<file path="src/rtl/nuc_pkg.sv">
// rtl/nuc_pkg.sv - shared NUC constants and calibration state encoding
package nuc_pkg;

  localparam int NUC_GAIN_FRAC_BITS = 14;
  localparam int NUC_UNITY_GAIN     = 16384;
  localparam int NUC_PIX_W          = 14;
  localparam int NUC_COEF_W         = 16;
  localparam int NUC_LATENCY        = 4;

  typedef enum logic [2:0] {
    CAL_IDLE,
    CAL_WAIT_SOF,
    CAL_CAPTURE,
    CAL_FLUSH,
    CAL_DONE
  } cal_state_e;

endpackage

</file>
<file path="src/rtl/nuc_ofst_calib_if.sv">
// rtl/nuc_ofst_calib_if.sv - control, pixel-in and coefficient-write bus of the offset calibration engine
interface nuc_ofst_calib_if #(
  parameter int ADDR_WIDTH = 19
) ();
  import nuc_pkg::*;

  logic                  cen;
  logic                  start;
  logic                  abort;
  logic [NUC_PIX_W-1:0]  target;
  logic                  din_sof;
  logic                  din_valid;
  logic [NUC_PIX_W-1:0]  din;
  logic [NUC_COEF_W-1:0] gain;
  logic                  busy;
  logic                  done;
  logic                  error;
  logic                  coef_wr_en;
  logic [ADDR_WIDTH-1:0] coef_wr_addr;
  logic [NUC_COEF_W-1:0] coef_wr_data;

  modport master (
    output cen, start, abort, target, din_sof, din_valid, din, gain,
    input  busy, done, error, coef_wr_en, coef_wr_addr, coef_wr_data
  );

  modport slave (
    input  cen, start, abort, target, din_sof, din_valid, din, gain,
    output busy, done, error, coef_wr_en, coef_wr_addr, coef_wr_data
  );

endinterface

</file>
<file path="src/rtl/nuc_calib_mac.sv">
// rtl/nuc_calib_mac.sv - 3-stage register/multiply/subtract datapath producing ofst = target - din*gain/16384
// NUC_CALIB_ROUND_EN selects round-half-up of the product instead of truncation.
module nuc_calib_mac
  import nuc_pkg::*;
(
  input  logic                  clk,
  input  logic                  sresetn,
  input  logic                  en_i,
  input  logic [NUC_PIX_W-1:0]  din_i,
  input  logic [14:0]           gain_i,
  input  logic [NUC_PIX_W-1:0]  target_i,
  output logic [NUC_COEF_W-1:0] ofst_o
);

`ifdef NUC_CALIB_ROUND_EN
  localparam logic [29:0] RND = 30'(NUC_UNITY_GAIN / 2);
`else
  localparam logic [29:0] RND = '0;
`endif

  logic [NUC_PIX_W-1:0]  din_q;
  logic [14:0]           gain_q;
  logic [28:0]           prod_q;
  logic [NUC_COEF_W-1:0] ofst_q;
  logic [NUC_COEF_W-1:0] ofst_d;

  // Result always fits signed 16, so modulo-2^16 subtraction yields the exact bits
  always_comb begin
    ofst_d = {2'b00, target_i} - 16'(({1'b0, prod_q} + RND) >> NUC_GAIN_FRAC_BITS);
  end

  always_ff @(posedge clk or negedge sresetn) begin
    if (!sresetn) begin
      din_q  <= '0;
      gain_q <= '0;
      prod_q <= '0;
      ofst_q <= '0;
    end else if (en_i) begin
      din_q  <= din_i;
      gain_q <= gain_i;
      prod_q <= 29'(din_q) * 29'(gain_q);
      ofst_q <= ofst_d;
    end
  end

  assign ofst_o = ofst_q;

endmodule

</file>
<file path="src/rtl/pipeline.sv">
// rtl/pipeline.sv - clock-enabled delay line with synchronous clear
module pipeline #(
  parameter int WIDTH = 1,
  parameter int DEPTH = 1
) (
  input  logic             clk,
  input  logic             sresetn,
  input  logic             en_i,
  input  logic             clr_i,
  input  logic [WIDTH-1:0] d_i,
  output logic [WIDTH-1:0] q_o
);

  logic [WIDTH-1:0] stage_q [DEPTH];

  always_ff @(posedge clk or negedge sresetn) begin
    if (!sresetn) begin
      for (int i = 0; i < DEPTH; i++) stage_q[i] <= '0;
    end else if (clr_i) begin
      for (int i = 0; i < DEPTH; i++) stage_q[i] <= '0;
    end else if (en_i) begin
      stage_q[0] <= d_i;
      for (int i = 1; i < DEPTH; i++) stage_q[i] <= stage_q[i-1];
    end
  end

  assign q_o = stage_q[DEPTH-1];

endmodule

</file>
<file path="src/rtl/nuc_ofst_calib.sv">
// rtl/nuc_ofst_calib.sv - one-point offset calibration: captures one frame and writes a per-pixel offset
// Optional NUC_CALIB_ROUND_EN (in nuc_calib_mac) rounds the gain product instead of truncating.
module nuc_ofst_calib
  import nuc_pkg::*;
#(
  parameter int FRAME_PIXELS = 327680,
  parameter int ADDR_WIDTH   = 19
) (
  input  logic            clk,
  input  logic            sresetn,
  nuc_ofst_calib_if.slave bus
);

  localparam logic [ADDR_WIDTH-1:0] LAST_IDX   = ADDR_WIDTH'(FRAME_PIXELS - 1);
  localparam logic [1:0]            FLUSH_LAST = 2'(NUC_LATENCY - 1);
  localparam int                    PW         = ADDR_WIDTH + 2;

  cal_state_e            state_q;
  logic                  busy_q;
  logic                  done_q;
  logic                  error_q;
  logic [NUC_PIX_W-1:0]  target_q;
  logic [ADDR_WIDTH-1:0] pix_cnt_q;
  logic [1:0]            flush_cnt_q;

  logic                  accept;
  logic                  short_frame;
  logic                  pipe_clr;
  logic [ADDR_WIDTH-1:0] pix_addr;

  logic [PW-1:0]         pipe_q;
  logic                  v3;
  logic                  g3;
  logic [ADDR_WIDTH-1:0] a3;
  logic [NUC_COEF_W-1:0] ofst;

  logic                  wr_en_q;
  logic [ADDR_WIDTH-1:0] wr_addr_q;
  logic [NUC_COEF_W-1:0] wr_data_q;

  always_comb begin
    short_frame = (state_q == CAL_CAPTURE) && bus.din_valid && bus.din_sof && !bus.abort;
    accept      = !bus.abort && bus.din_valid &&
                  (((state_q == CAL_WAIT_SOF) && bus.din_sof) ||
                   ((state_q == CAL_CAPTURE) && !bus.din_sof));
    pix_addr    = (state_q == CAL_CAPTURE) ? pix_cnt_q : '0;
    pipe_clr    = bus.cen && (bus.abort || short_frame);
  end

  always_ff @(posedge clk or negedge sresetn) begin
    if (!sresetn) begin
      state_q     <= CAL_IDLE;
      busy_q      <= 1'b0;
      done_q      <= 1'b0;
      error_q     <= 1'b0;
      target_q    <= '0;
      pix_cnt_q   <= '0;
      flush_cnt_q <= '0;
    end else if (bus.cen) begin
      done_q  <= 1'b0;
      error_q <= 1'b0;
      if (bus.abort) begin
        state_q <= CAL_IDLE;
        busy_q  <= 1'b0;
      end else begin
        case (state_q)
          CAL_IDLE: begin
            if (bus.start) begin
              state_q  <= CAL_WAIT_SOF;
              busy_q   <= 1'b1;
              target_q <= bus.target;
            end
          end
          CAL_WAIT_SOF, CAL_CAPTURE: begin
            if (short_frame) begin
              state_q <= CAL_IDLE;
              busy_q  <= 1'b0;
              error_q <= 1'b1;
            end else if (accept) begin
              pix_cnt_q   <= pix_addr + ADDR_WIDTH'(1);
              flush_cnt_q <= '0;
              state_q     <= (pix_addr == LAST_IDX) ? CAL_FLUSH : CAL_CAPTURE;
            end
          end
          CAL_FLUSH: begin
            flush_cnt_q <= flush_cnt_q + 2'd1;
            // done lands one cycle after the final write leaves the output register
            if (flush_cnt_q == FLUSH_LAST) begin
              state_q <= CAL_DONE;
              done_q  <= 1'b1;
              busy_q  <= 1'b0;
            end
          end
          CAL_DONE: state_q <= CAL_IDLE;
          default:  state_q <= CAL_IDLE;
        endcase
      end
    end
  end

  pipeline #(
    .WIDTH (PW),
    .DEPTH (NUC_LATENCY - 1)
  ) u_ctl_pipe (
    .clk     (clk),
    .sresetn (sresetn),
    .en_i    (bus.cen),
    .clr_i   (pipe_clr),
    .d_i     ({accept, pix_addr, bus.gain[15]}),
    .q_o     (pipe_q)
  );

  assign v3 = pipe_q[PW-1];
  assign a3 = pipe_q[PW-2:1];
  assign g3 = pipe_q[0];

  nuc_calib_mac u_mac (
    .clk      (clk),
    .sresetn  (sresetn),
    .en_i     (bus.cen),
    .din_i    (bus.din),
    .gain_i   (bus.gain[14:0]),
    .target_i (target_q),
    .ofst_o   (ofst)
  );

  always_ff @(posedge clk or negedge sresetn) begin
    if (!sresetn) begin
      wr_en_q   <= 1'b0;
      wr_addr_q <= '0;
      wr_data_q <= '0;
    end else if (pipe_clr) begin
      wr_en_q <= 1'b0;
    end else if (bus.cen) begin
      wr_en_q <= v3;
      if (v3) begin
        wr_addr_q <= a3;
        wr_data_q <= g3 ? ofst : '0;
      end
    end
  end

  assign bus.busy         = busy_q;
  assign bus.done         = done_q;
  assign bus.error        = error_q;
  assign bus.coef_wr_en   = wr_en_q;
  assign bus.coef_wr_addr = wr_addr_q;
  assign bus.coef_wr_data = wr_data_q;

endmodule

</file>
<file path="src/flat_wrapper.sv">
// flat-port wrapper written by rule: the top's interface ports become plain ports
module nuc_ofst_calib_flat import nuc_pkg::*;
#(
  parameter int FRAME_PIXELS = 327680,
  parameter int ADDR_WIDTH   = 19
)
  (clk, sresetn, bus_cen, bus_start, bus_abort, bus_target, bus_din_sof, bus_din_valid, bus_din, bus_gain, bus_busy, bus_done, bus_error, bus_coef_wr_en, bus_coef_wr_addr, bus_coef_wr_data);
  nuc_ofst_calib_if #(.ADDR_WIDTH(ADDR_WIDTH)) bus_i ();
  input  logic clk;
  input  logic sresetn;
  input wire logic [$bits(bus_i.cen)-1:0] bus_cen;
  input wire logic [$bits(bus_i.start)-1:0] bus_start;
  input wire logic [$bits(bus_i.abort)-1:0] bus_abort;
  input wire logic [$bits(bus_i.target)-1:0] bus_target;
  input wire logic [$bits(bus_i.din_sof)-1:0] bus_din_sof;
  input wire logic [$bits(bus_i.din_valid)-1:0] bus_din_valid;
  input wire logic [$bits(bus_i.din)-1:0] bus_din;
  input wire logic [$bits(bus_i.gain)-1:0] bus_gain;
  output wire logic [$bits(bus_i.busy)-1:0] bus_busy;
  output wire logic [$bits(bus_i.done)-1:0] bus_done;
  output wire logic [$bits(bus_i.error)-1:0] bus_error;
  output wire logic [$bits(bus_i.coef_wr_en)-1:0] bus_coef_wr_en;
  output wire logic [$bits(bus_i.coef_wr_addr)-1:0] bus_coef_wr_addr;
  output wire logic [$bits(bus_i.coef_wr_data)-1:0] bus_coef_wr_data;
  assign bus_i.cen = bus_cen;
  assign bus_i.start = bus_start;
  assign bus_i.abort = bus_abort;
  assign bus_i.target = bus_target;
  assign bus_i.din_sof = bus_din_sof;
  assign bus_i.din_valid = bus_din_valid;
  assign bus_i.din = bus_din;
  assign bus_i.gain = bus_gain;
  assign bus_busy = bus_i.busy;
  assign bus_done = bus_i.done;
  assign bus_error = bus_i.error;
  assign bus_coef_wr_en = bus_i.coef_wr_en;
  assign bus_coef_wr_addr = bus_i.coef_wr_addr;
  assign bus_coef_wr_data = bus_i.coef_wr_data;
  nuc_ofst_calib #(.FRAME_PIXELS(FRAME_PIXELS), .ADDR_WIDTH(ADDR_WIDTH)) u_core (.clk(clk), .sresetn(sresetn), .bus(bus_i));
endmodule
</file>
<file path="config.mk">
export PLATFORM = asap7
export DESIGN_NAME = nuc_ofst_calib_flat
export DESIGN_NICKNAME = d
export VERILOG_FILES = /design/src/rtl/nuc_pkg.sv /design/src/rtl/nuc_ofst_calib_if.sv /design/src/rtl/nuc_calib_mac.sv /design/src/rtl/pipeline.sv /design/src/rtl/nuc_ofst_calib.sv /design/src/flat_wrapper.sv
export SDC_FILE = /design/constraint.sdc
export NUM_CORES = 1
export LEC_CHECK = 0
export BUFFER_PORTS_ARGS = -buffer_cell BUFx3_ASAP7_75t_R
export CAP_MARGIN = 10
export CORE_ASPECT_RATIO = 1.25
export CORE_UTILIZATION = 60
export CORNER = TC
export DETAILED_ROUTE_END_ITERATION = 8
export HOLD_SLACK_MARGIN = 6.0
export PLACE_DENSITY = 0.8
export SYNTH_ARGS = -nofsm -noshare
export SYNTH_HDL_FRONTEND = slang
export SYNTH_SLANG_ARGS = --single-unit
</file>
<file path="constraint.sdc">
# times in ps, capacitances in fF
create_clock -name clk -period 1135 [get_ports clk]
set_input_delay 56.75 -clock clk [delete_from_list [all_inputs] [get_ports clk]]
set_output_delay 56.75 -clock clk [all_outputs]
set_load 10 [all_outputs]
</file>
[Yosys cells after proc, flatten, opt, wreduce, memory -nomap -nowiden]
Index checks and enable logic that the tools add are counted.
Word-level totals
  bits in registers: 214
  bits of input ports: 51
  logic and storage cells: 85
Cells by class
  add/sub/neg operators: 3
  multipliers: 1
  eq/ne operators: 11
  mux-type cells: 27
  bitwise operators: 3
  reductions and logical operators: 23
Operator list (number)
  63-bit two-way mux: 2
  14-bit by 15-bit multiplier with 29-bit output: 1
  19-bit by 1-bit adder with 19-bit output, second input constant: 1
  19-bit == test, second input constant: 1
  19-bit two-way mux: 1
  16-bit two-way mux: 1
  14-bit by 15-bit subtractor with 16-bit output: 1
  3-bit two-way mux: 5
  5-bit AND reduction: 3
  1-bit two-way mux: 13
  3-bit one-hot mux with 3 select lines: 1
  1-bit logical AND: 8
  4-bit AND reduction: 2
  3-bit by 2-bit == test with 1-bit output, second input constant: 2
  3-bit by 2-bit inequality test with 1-bit output, second input constant: 2
  2-bit two-way mux: 2
  4-bit by 2-bit inequality test with 1-bit output, second input constant: 1
  2-bit one-hot mux with 2 select lines: 1
  2-bit nonzero test: 2
  4-bit nonzero test: 1
  3-bit by 1-bit == test with 1-bit output, second input constant: 1
  3-bit logical NOT: 1
  3-bit inequality test, second input constant: 1
  1-bit inverter: 3
  9 further kinds: 11

[Longest topological paths before layout]
Gate-level depths: netlist of run 1.
  word-level depth: 8
  depth in mapped cells: 26

[Modules after synthesis]
A second synthesis of run 1 with hierarchy kept.
Unflattened totals
  cells, all modules: 1958
  area total of the unflattened synthesis: 245.221 µm²
By module, submodules not included
  nuc_calib_mac: instances 1, cells each 1260, area each 144.590 µm², sequential area each 22.745 µm²
  nuc_ofst_calib: instances 1, cells each 403, area each 56.629 µm², sequential area each 29.189 µm²
  pipeline: instances 1, cells each 295, area each 44.002 µm², sequential area each 23.882 µm²

[Least setup slack after synthesis of run 1]
OpenSTA, ideal clock, no wires.
  kind: reg2reg
  start point: reg u_core.u_mac.din_q[3]
  end point: reg u_core.u_mac.prod_q[23]
  library setup time: 8.4 ps
  data arrival time: 872.9 ps
  data required time: 1126.6 ps
  setup slack: 253.7 ps
  stages on the path, launching flop included: 23
  path buffers: 2
  cell sequence: DFFASRHQNx1 -> BUFx2 -> BUFx2 -> NOR2x1 -> FAx1 -> INVx1 -> FAx1 -> INVx1 -> FAx1 -> INVx1 -> FAx1 -> INVx1 -> FAx1 -> FAx1 -> XOR2x2 -> AND2x2 -> AND4x1 -> AND5x1 -> AO221x1 -> AO32x1 -> AO21x1 -> XNOR2x2 -> OA21x2
Between the ends
  word-level cells in the longest chain between the ends: 1
Ends and longest elaborated chain
  from (decl): RTL line nuc_calib_mac.sv:21  | logic [NUC_PIX_W-1:0] din_q;
  from (signal assigned): RTL line nuc_calib_mac.sv:39  | din_q <= din_i;
  14-bit by 15-bit multiplier with 29-bit output: RTL line nuc_calib_mac.sv:41  | prod_q <= 29'(din_q) * 29'(gain_q);
  to (signal assigned): RTL line nuc_calib_mac.sv:41
  to (decl): RTL line nuc_calib_mac.sv:23  | logic [28:0] prod_q;
Every way passes these cells.
A chain may end at the register's enable or synchronous reset.

[Worst setup path after layout of run 1]
  start point: reg u_core.u_mac.din_q[7]
  end point: reg u_core.u_mac.prod_q[23]
The elaborated chain is that of the path after synthesis.

==> results of run 1 <==
==> how the worst min path moves through the flow <==
stage,depth (start not counted),to,slack (ps)
3_5_place_dp,1,u_core.bus.coef_wr_data[3],57
2_1_floorplan,0,u_core.bus.busy,36
4_1_cts,3,u_core.target_q[10],6
6_report,3,u_core.bus.coef_wr_addr[6],7
3_3_place_gp,1,u_core.bus.coef_wr_data[3],56
5_1_grt,3,u_core.u_mac.din_q[3],7
==> sequential cells by signal, indices dropped and copies added (netlist names) <==
| name | count |
|---|---|
| u_core.target_q | 14 |
| u_core.u_ctl_pipe.stage_q | 42 |
| u_core.u_ctl_pipe.q_o | 21 |
| u_core.bus.coef_wr_en | 1 |
| u_core.u_mac.ofst_o | 16 |
| u_core.bus.done | 1 |
| u_core.u_mac.gain_q | 15 |
| u_core.flush_cnt_q | 2 |
| u_core.state_q | 3 |
| u_core.bus.error | 1 |
| u_core.u_mac.prod_q | 15 |
| u_core.bus.coef_wr_addr | 19 |
| u_core.pix_cnt_q | 19 |
| u_core.bus.coef_wr_data | 16 |
| u_core.u_mac.din_q | 14 |
| u_core.bus.busy | 1 |
==> final cells by class <==
class | instances | area share
flip-flops and latches | 200 | 0.295
well taps | 162 | 0.0184
multi-input cells | 1098 | 0.513
clock inverters | 12 | 0.00748
clock buffers | 18 | 0.0214
inverters | 340 | 0.0578
tie cells | 200 | 0.0340
repair buffers | 164 | 0.0533
==> report_power, final <==
part | switching (mW) | internal (mW) | leakage (nW) | total, mW
logic | 0.700 | 0.649 | 122 | 1.35
registers | 0.0660 | 0.249 | 32.7 | 0.316
clock network | 0.0925 | 0.110 | 10.5 | 0.203
==> what timing repair did <==
action / CTS / global route
gates resized for setup: 0 / 0
hold endpoints to repair: 91 / 2
hold buffers: 50 / 2
==> cell usage after synthesis, types with 3 or more instances <==
cell type / instances
AO21x1: 98
BUFx2: 117
AND4x1: 7
OAI21x1: 38
DFFASRHQNx1: 200
AND2x2: 27
AND3x1: 20
XOR2x2: 28
OAI22x1: 63
NOR2x1: 280
INVx1: 340
OR3x1: 54
FAx1: 156
MAJx2: 32
OA211x2: 10
XNOR2x2: 80
OA21x2: 52
OR4x1: 20
NAND2x1: 58
OR5x1: 6
OR2x2: 36
AOI21x1: 9
NAND3x1: 5
OA31x2: 3
AOI211x1: 3
AO32x1: 4
==> logic make-up after synthesis <==
logic type / after synthesis / share of synthesized area
buffers and inverters: 458 / 0.102
DFF: 200 / 0.328
adders and majority gates: 188 / 0.156
xor gates and xnor gates: 108 / 0.0749
and+or+nand+nor: 515 / 0.199
other: 1 / 0.000189
AOI/OAI and AO/OA: 287 / 0.141
==> critical path, stage by stage (launching register included) <==
cell,delay (ps)
DFFASRHQNx1,132
NOR2x1,47
FAx1,53
INVx1,20
FAx1,44
INVx1,19
FAx1,53
INVx1,25
FAx1,40
INVx1,19
FAx1,59
INVx1,20
FAx1,146
XOR2x2,61
AND4x1,33
AND5x1,42
AO221x1,35
AO32x1,35
AO21x1,30
XNOR2x2,39
OA21x2,23
==> metal layers <==
metal	GRT usage	share of wire	vias to the layer above
M7	0	0	-
M6	0	0.00069	0
M5	0.0293	0.029	2
M4	0.0172	0.084	117
M3	0.271	0.58	876
M2	0.246	0.30	8684
M1	-	-	5408
==> impl_metrics.yaml, run 1 <==
status:
  failed_checks: "slew limit"
  status: "finished with violations"
sta:
  finalSetupViolCount: 0
  whs_ps: 7.42
  finalSetupTns_ps: 0
  rsz0062_at_grt: "false"
  finalHoldViolCount: 0
  finClkSkew_ps: 14.0
  finalCritPeriodShare: 0.871
  fmax_mhz: 1010
  slew_headroom: -0.0622
  fin_crit_ps: 989
  max_slew.worst_pin.slew_ps: 340
  finalWorstSetupSlack_ps: 146
  drv_slew: 18
yosys:
  avgSynthCellArea_um2: 0.132
  synthArstFlopShare: 1.00
  dominantRegCellSynth: "DFFASRHQNx1"
  ys_seq_area_frac: 0.328
  yosys.area.top_type: "DFFASRHQNx1"
  synth.area.top_cells: "DFFASRHQNx1, FAx1, NOR2x1, INVx1, XNOR2x2"
  yosysTopAreaCellShare: 0.328
  yosysWarnings: 1
  yosysUniqueCellTypes: 36
  syn_area_um2: 231
  synth-seq-cells: 200
  syn_inst: 1757
grt:
  overflow: 0
  track_usage: 0.116
  grt_pass1_wl_mm: 7.20
  grt_max_degree: 131
  grt_pass1_vias: 14779
clock_tree:
  clk_latency_ps: 87
  cts_sinks: 200
  clockRootBuffer: "BUFx8"
  cts_buffers: 17
  clockBufferDepth: 2
  path_clk_slew_ps: 15
  cts_tree: "built"
  cts.htree.levels: 4
  cts_setup_buffers: 0
setup_path:
  crit_required_ps: 1205
  worstSetupPathType: "register to register"
  cp-start-kind: "register"
  arrival_ps: 1059
  worst_r2r_endpoint: "u_core.u_mac.prod_q[23]"
  crit_path_start: "u_core.u_mac.din_q[7]"
  regToRegStartpoint: "u_core.u_mac.din_q[7]"
  critPathMaxFanout: 17
  endpoint: "u_core.u_mac.prod_q[23]"
  r2r_cells: 20
  r2r_setup_slack_ps: 146
  end_kind: "register"
drt:
  via_per_inst: 6.88
  ant_nets: 0
  dr.first_iter.drc_count: 357
  wl_m3_mm: 2.54
  drtPass1Iterations: 4
  vias: 15087
  wl_per_cell_um: 1.99
  m4_length_um: 365
  wl_m2_mm: 1.33
  wl_mm: 4.37
  drc: 0
placement:
  dpl.cell_count: 2112
  pre_cts_ws_ps: 160
  place_congestion: 0.591
  place_area_um2: 246
  port-buffer-count: 89
  dp.final_hpwl_mm: 3.33
layout:
  final_cell_mix: "INVx1, NOR2x1, DFFASRHQNx1, TIEHIx1, FAx1"
  final_common_cell: "INVx1"
  layout.nets: 2228
  utilization: 0.672
  final_area_um2: 257
  syn_to_final_growth_pct: 11.2
  fill_cells: 1964
  drive_gt1_frac: 0.229
  layoutNonFillerInstCount: 2194
  ff_latch_area_um2: 75.8
  multi_input_area_um2: 132
  diodes: 0
floorplanning:
  rows: 81
  initial_utilization: 0.605
  die_area_um2: 469
  die_h_um: 24.0
  boundaryPins: 90
  design.core.area_um2: 383
  die_w_um: 19.6
worst_hold_path:
  hp-class: "primary input to asynchronous set/reset pin"
flow_run:
  max-cap-violations: 0
power_and_ir_drop:
  p_leak_nw: 165
  irDropWorstVdd_mv: 4.31
  cellPowerDensity_nw_per_um2: 7260
  total_power_mw: 1.87
Power figures use the tool's default switching activity.
==> inputs of run 2 (changes only) <==
--- a/config.mk
+++ b/config.mk
@@ -5,14 +5,17 @@
 export SDC_FILE = /design/constraint.sdc
 export NUM_CORES = 1
 export LEC_CHECK = 0
-export BUFFER_PORTS_ARGS = -buffer_cell BUFx3_ASAP7_75t_R
 export CAP_MARGIN = 10
 export CORE_ASPECT_RATIO = 1.25
 export CORE_UTILIZATION = 60
 export CORNER = TC
+export CTS_CLUSTER_DIAMETER = 25
 export DETAILED_ROUTE_END_ITERATION = 8
+export DONT_BUFFER_PORTS = 1
 export HOLD_SLACK_MARGIN = 6.0
-export PLACE_DENSITY = 0.8
+export PLACE_DENSITY = 0.78
 export SYNTH_ARGS = -nofsm -noshare
 export SYNTH_HDL_FRONTEND = slang
+export SYNTH_HIERARCHICAL = 1
+export SYNTH_MINIMUM_KEEP_SIZE = 0
 export SYNTH_SLANG_ARGS = --single-unit
==> run 2 against run 1 <==
  * The run still ends with slew limit unresolved
  * Via count increased by 3.5%
  * Worst hold slack better by 1.4 ps
  * Sequential share of layout area decreased by 1.1 points
  * Die area increased by 5.4%
  * Routed wire length shrank 0.69%
==> impl_metrics.yaml, run 2 <==
sta:
  finalSetupViolCount: 0
  drv_slew: 139
  fin_crit_ps: 955
  finClkSkew_ps: 12.1
  finalSetupTns_ps: 0
  max_slew.worst_pin.slew_ps: 431
  fmax_mhz: 1050
  rsz0062_at_grt: "false"
  slew_headroom: -0.346
  finalHoldViolCount: 0
  finalCritPeriodShare: 0.841
yosys:
  dominantRegCellSynth: "DFFASRHQNx1"
  syn_inst: 1958
  synth.area.top_cells: "DFFASRHQNx1, FAx1, NOR2x1, INVx1, XNOR2x2"
  synth-seq-cells: 200
  syn_area_um2: 245
  synthTopCellsByCount: "INVx1, NOR2x1, DFFASRHQNx1, FAx1, AO21x1"
  yosysTopAreaCellShare: 0.309
  synth_most_common_cell: "INVx1"
  yosysUniqueCellTypes: 41
  ys_seq_area_frac: 0.309
  yosysWarnings: 35
  yosys.area.top_type: "DFFASRHQNx1"
  synthArstFlopShare: 1.00
  avgSynthCellArea_um2: 0.125
grt:
  grt_pass1_wl_mm: 7.09
  overflow: 0
  grt_max_degree: 226
  grt_pass1_vias: 14751
  track_usage: 0.108
drt:
  dr.first_iter.drc_count: 456
  ant_nets: 0
  wl_per_cell_um: 1.85
  drtPass1Iterations: 4
  wl_mm: 4.34
  m4_length_um: 393
  drc: 0
  vias: 15614
  via_per_inst: 6.67
  wl_m2_mm: 1.45
  wl_m3_mm: 2.41
placement:
  port-buffer-count: 0
  dp.final_hpwl_mm: 3.17
  place_congestion: 0.569
layout:
  utilization: 0.660
  top_register: "u_core/u_ctl_pipe/stage_q"
  final_common_cell: "INVx1"
  drive_gt1_frac: 0.253
  syn_to_final_growth_pct: 8.82
  largest_reg_flops: 42
  layout.nets: 2368
  final_cell_mix: "INVx1, NOR2x1, DFFASRHQNx1, TIEHIx1, FAx1"
  diodes: 0
setup_path:
  arrival_ps: 1015
  crit_required_ps: 1195
  path_cells: "NOR2x1 -> FAx1 -> INVx1 -> FAx1 -> INVx1 -> FAx1 -> INVx1 -> FAx1 -> INVx1 -> FAx1 -> INVx1 -> FAx1 -> XNOR2x2 -> OR2x2 -> OR3x1 -> AO21x1 -> OR4x1 -> AO21x1 -> AOI211x1 -> OA21x2 -> OA21x2 -> OA31x2"
  crit_buf_inv: 5
  cp-start-kind: "register"
  r2r_setup_slack_ps: 180
  crit_family: "adder cells"
  critPathMaxFanout: 21
  cp_common_cell: "FAx1"
  crit_path_start: "u_core/u_mac/din_q[2]"
  slowest_delay_ps: 154
  end_kind: "register"
  worstSetupPathType: "register to register"
  regToRegStartpoint: "u_core/u_mac/din_q[2]"
  crit_slowest_cell: "DFFASRHQNx1"
clock_tree:
  cts_sinks: 200
  cts.htree.levels: 4
  clockBufferDepth: 2
  clk_latency_ps: 87
  path_clk_slew_ps: 21
  clockRootBuffer: "BUFx8"
  cts_tree: "built"
  cts_buffers: 17
floorplanning:
  boundaryPins: 90
  die_h_um: 24.6
  design.core.area_um2: 404
  die_area_um2: 494
  rows: 83
  initial_utilization: 0.607
  die_w_um: 20.1
worst_hold_path:
  hp-class: "primary input to register"
  hp-start: "bus_abort"
status:
  failed_checks: "slew limit"
  status: "finished with violations"
power_and_ir_drop:
  irDropWorstVdd_mv: 3.82
  p_leak_nw: 176
  cellPowerDensity_nw_per_um2: 6450
flow_run:
  max-cap-violations: 0
run 2: changes by cell type after synthesis, sizes merged, moves of 22 or more:
cell,delta
INV,+68
OA211,+45
OR2,+23
AO21,+33
OAI22,-60
NAND2,+22
AND3,+34
AND2,+47
run 2: power by group:
part / switching, mW / internal, mW
clock network: 0.108 / 0.114
registers: 0.0522 / 0.243
logic: 0.617 / 0.587
run 2: final cells by class:
| class | count | area (µm²) |
|---|---|---|
| inverters | 408 | 17.9 |
| tie cells | 200 | 8.75 |
| clock inverters | 15 | 4.01 |
| repair buffers | 122 | 9.84 |
| clock buffers | 17 | 5.31 |
| multi-input cells | 1213 | 140 |
| well taps | 166 | 4.84 |
| flip-flops and latches | 200 | 75.8 |
| fillers | 2032 | 137 |
run 2: path summary, 6_finish.rpt:
kind                                              to  cells after the start
setup / recovery             u_core/u_mac/prod_q[22]                     22
hold / removal                       u_core/bus.busy                      3
setup reg to reg             u_core/u_mac/prod_q[22]                     22
hold reg to reg              u_core/u_mac/ofst_o[15]                      1
max in group asynchronous      u_core/u_mac/din_q[1]                      3
min in group asynchronous  u_core/u_ctl_pipe/q_o[12]                      3
run 2: through the flow:
stage / instance area [µm²] / worst slack (ps) / cells / hold slack [ps] / power [mW]
after floorplan: 254 / 264 / 2155 / 35.6 / 1.40
after global placement: 248 / 209 / 2195 / 42.0 / 1.47
after detailed placement: 248 / 193 / 2195 / 39.8 / 1.49
after CTS: 264 / 186 / 2312 / 6.05 / 1.72
after global routing: 267 / 136 / 2341 / 6.84 / 1.79
final: 267 / 180 / 2341 / 8.80 / 1.72
run 2: worst min-delay path: cells and delay by family:
family                 cells  cell delay, ps
buffers and inverters      1              16
AO/OA/AOI/OAI              2              34
run 2: repair_timing:
action                    in CTS  in global routing
setup buffers                  0                  0
hold buffers                  85                 27
hold endpoints to repair     250                 52
run 2: layer usage:
metal	vias to the layer above	global-route usage	part of all wire
M1	5814	-	-
M5	0	0.0212	0.019
M7	-	0	0
M3	846	0.241	0.55
M6	0	0	0
M2	8875	0.240	0.34
M4	79	0.0234	0.091
run 2: cells by family after synthesis:
group	count (synthesis)	share of synthesized area
xor gates and xnor gates	114	0.0746
AOI/OAI and AO/OA	283	0.123
buffers and inverters	542	0.118
adders and majority gates	184	0.145
DFF	200	0.309
and+or+nand+nor	632	0.231
other	3	0.000535
==> inputs of run 3 (changes only) <==
==> constraint.sdc (replaced) <==
# times in ps, capacitances in fF
create_clock -name clk -period 1000 [get_ports clk]
set_input_delay 50 -clock clk [delete_from_list [all_inputs] [get_ports clk]]
set_output_delay 50 -clock clk [all_outputs]
set_load 10 [all_outputs]
==> run 3 against run 2 <==
  * Sequential share of layout area fell by 0.24 points
  * Critical path depth did not move
  * Non-clock buffer count rose by 39
  * Fmax rose by 4.4%
  * Routed wire length rose by 1.5%
  * Via count rose by 2.3%
  * Power rose by 13%
  * The run now ends clean
  * Critical path type unchanged
  * Clock skew rose by 4.8 ps
  * Flip-flop and latch count did not move
  * Combinational power rose by 15%
==> impl_metrics.yaml, run 3 (synthesis results as in run 2) <==
grt:
  overflow: 0
  grt_pass1_wl_mm: 7.21
  grt_max_degree: 201
  grt_pass1_vias: 15221
  track_usage: 0.110
drt:
  via_per_inst: 6.71
  dr.first_iter.drc_count: 361
  wl_mm: 4.41
  wl_m3_mm: 2.46
  drtPass1Iterations: 4
  top_layer_used: "M5"
  wl_per_cell_um: 1.85
  vias: 15972
  drc: 0
  wl_m2_mm: 1.47
  ant_nets: 0
  m4_length_um: 360
setup_path:
  arrival_ps: 975
  slowest_delay_ps: 120
  r2r_setup_slack_ps: 86
  crit_family: "adder cells"
  crit_required_ps: 1060
  path_cells: "NOR2x1 -> FAx1 -> INVx1 -> FAx1 -> INVx1 -> FAx1 -> INVx1 -> FAx1 -> INVx1 -> FAx1 -> INVx1 -> FAx1 -> XNOR2x2 -> OR2x2 -> OR3x1 -> AO21x1 -> OR4x1 -> AO21x1 -> AOI211x1 -> OA21x2 -> OA21x2 -> OA31x2"
  cp_common_cell: "FAx1"
  regToRegStartpoint: "u_core/u_mac/din_q[4]"
  worst_r2r_endpoint: "u_core/u_mac/prod_q[22]"
  end_kind: "register"
  crit_slowest_cell: "DFFASRHQNx1"
  cp-start-kind: "register"
  worstSetupPathType: "register to register"
  r2r_cells: 22
  critPathMaxFanout: 13
  crit_buf_inv: 5
power_and_ir_drop:
  seq_power_share: 0.168
  netSwitchingFraction: 0.449
  irDropWorstVdd_mv: 5.23
  p_leak_nw: 180
  p_int_mw: 1.07
  cellPowerDensity_nw_per_um2: 7230
  power.net_switching_uw: 873
  p_comb_frac: 0.711
  pwr-share-clk: 0.121
sta:
  rsz0062_at_grt: "false"
  finalSetupTns_ps: 0
  whs_ps: 10.4
  drv_slew: 0
  finalSetupViolCount: 0
  slew_headroom: 0.192
  max_slew.worst_pin.slew_ps: 258
  finalCritPeriodShare: 0.914
  finClkSkew_ps: 16.9
  fin_crit_ps: 914
  finalHoldViolCount: 0
  fmax_mhz: 1090
clock_tree:
  clk_latency_ps: 91
  cts_setup_buffers: 0
  clockRootBuffer: "BUFx8"
  cts_buffers: 17
  postCtsHoldBufs: 116
  cts_tree: "built"
  clockBufferDepth: 2
  cts_sinks: 200
  path_clk_slew_ps: 17
  cts.htree.levels: 4
floorplanning:
  die_h_um: 24.6
  boundaryPins: 90
  design.core.area_um2: 404
  initial_utilization: 0.607
  die_area_um2: 494
  rows: 83
  die_w_um: 20.1
placement:
  place_congestion: 0.569
  dp.final_hpwl_mm: 3.24
  port-buffer-count: 0
layout:
  largest_reg_flops: 42
  fill_cells: 1975
  drive_gt1_frac: 0.266
  final_common_cell: "INVx1"
  top_register: "u_core/u_ctl_pipe/stage_q"
  diodes: 0
  syn_to_final_growth_pct: 9.74
  layout.nets: 2407
  final_cell_mix: "INVx1, NOR2x1, DFFASRHQNx1, TIEHIx1, FAx1"
worst_hold_path:
  min_path_cells: 4
  hp-class: "primary input to register"
  min_to: "u_core/u_mac/gain_q[14]"
  hp-start: "bus_gain[14]"
flow_run:
  max-cap-violations: 0
status:
  status: "finished clean"
run 3: layer usage:
metal	up-vias	GRT usage
M7	-	0
M6	0	0
M2	9093	0.239
M5	0	0.0278
M1	5887	-
M3	898	0.247
M4	94	0.0197
run 3: final cells by class:
class,count,area (µm²),area share
multi-input combinational,1213,140,0.522
tie,200,8.75,0.0325
tap,166,4.84,0.0180
sequential,200,75.8,0.282
timing repair buffer,161,13.5,0.0502
clock buffer,18,5.48,0.0204
clock inverter,13,2.41,0.00894
inverter,408,17.9,0.0666
run 3: worst register-to-register path, stage delays in order, from the launching register on:
cell         delay, ps
DFFASRHQNx1        120
NOR2x1              45
FAx1                51
INVx1               21
FAx1                44
INVx1               18
FAx1                41
INVx1               17
FAx1                39
INVx1               19
FAx1                57
INVx1               19
FAx1                86
XNOR2x2             50
OR2x2               25
OR3x1               32
AO21x1              24
OR4x1               38
AO21x1              30
AOI211x1            33
OA21x2              36
OA21x2              23
OA31x2              25
run 3: how the worst max path moves through the flow:
stage	startpoint	endpoint	slack (ps)	cells past startpoint
4_1_cts	u_core/u_mac/gain_q[5]	u_core/u_mac/prod_q[22]	95	23
2_1_floorplan	u_core/u_mac/din_q[2]	u_core/u_mac/prod_q[22]	129	24
5_1_grt	u_core/u_mac/gain_q[5]	u_core/u_mac/prod_q[22]	50	23
3_5_place_dp	u_core/u_mac/gain_q[6]	u_core/u_mac/prod_q[27]	97	22
3_3_place_gp	u_core/u_mac/gain_q[6]	u_core/u_mac/prod_q[27]	117	22
6_report	u_core/u_mac/din_q[4]	u_core/u_mac/prod_q[22]	86	22
run 3: metrics by stage:
stage                     cell area [µm²]  utilization  std cells  total power, mW  setup slack, ps
after floorplan                       254            -       2155             1.59              129
final                                 269        0.666       2379             1.95             85.6
after global routing                  269        0.666       2379             2.02             49.9
after CTS                             267        0.661       2366             1.94             94.8
after detailed placement              251        0.620       2219             1.69             97.3
after global placement                251        0.620       2219             1.67              117
run 3: power groups by stage:
stage                     clock network, mW  logic, mW  registers (mW)
after global routing                  0.245       1.45           0.330
after CTS                             0.237       1.38           0.326
after global placement                    0       1.34           0.329
after floorplan                           0       1.28           0.313
after detailed placement                  0       1.36           0.330
final                                 0.236       1.38           0.326
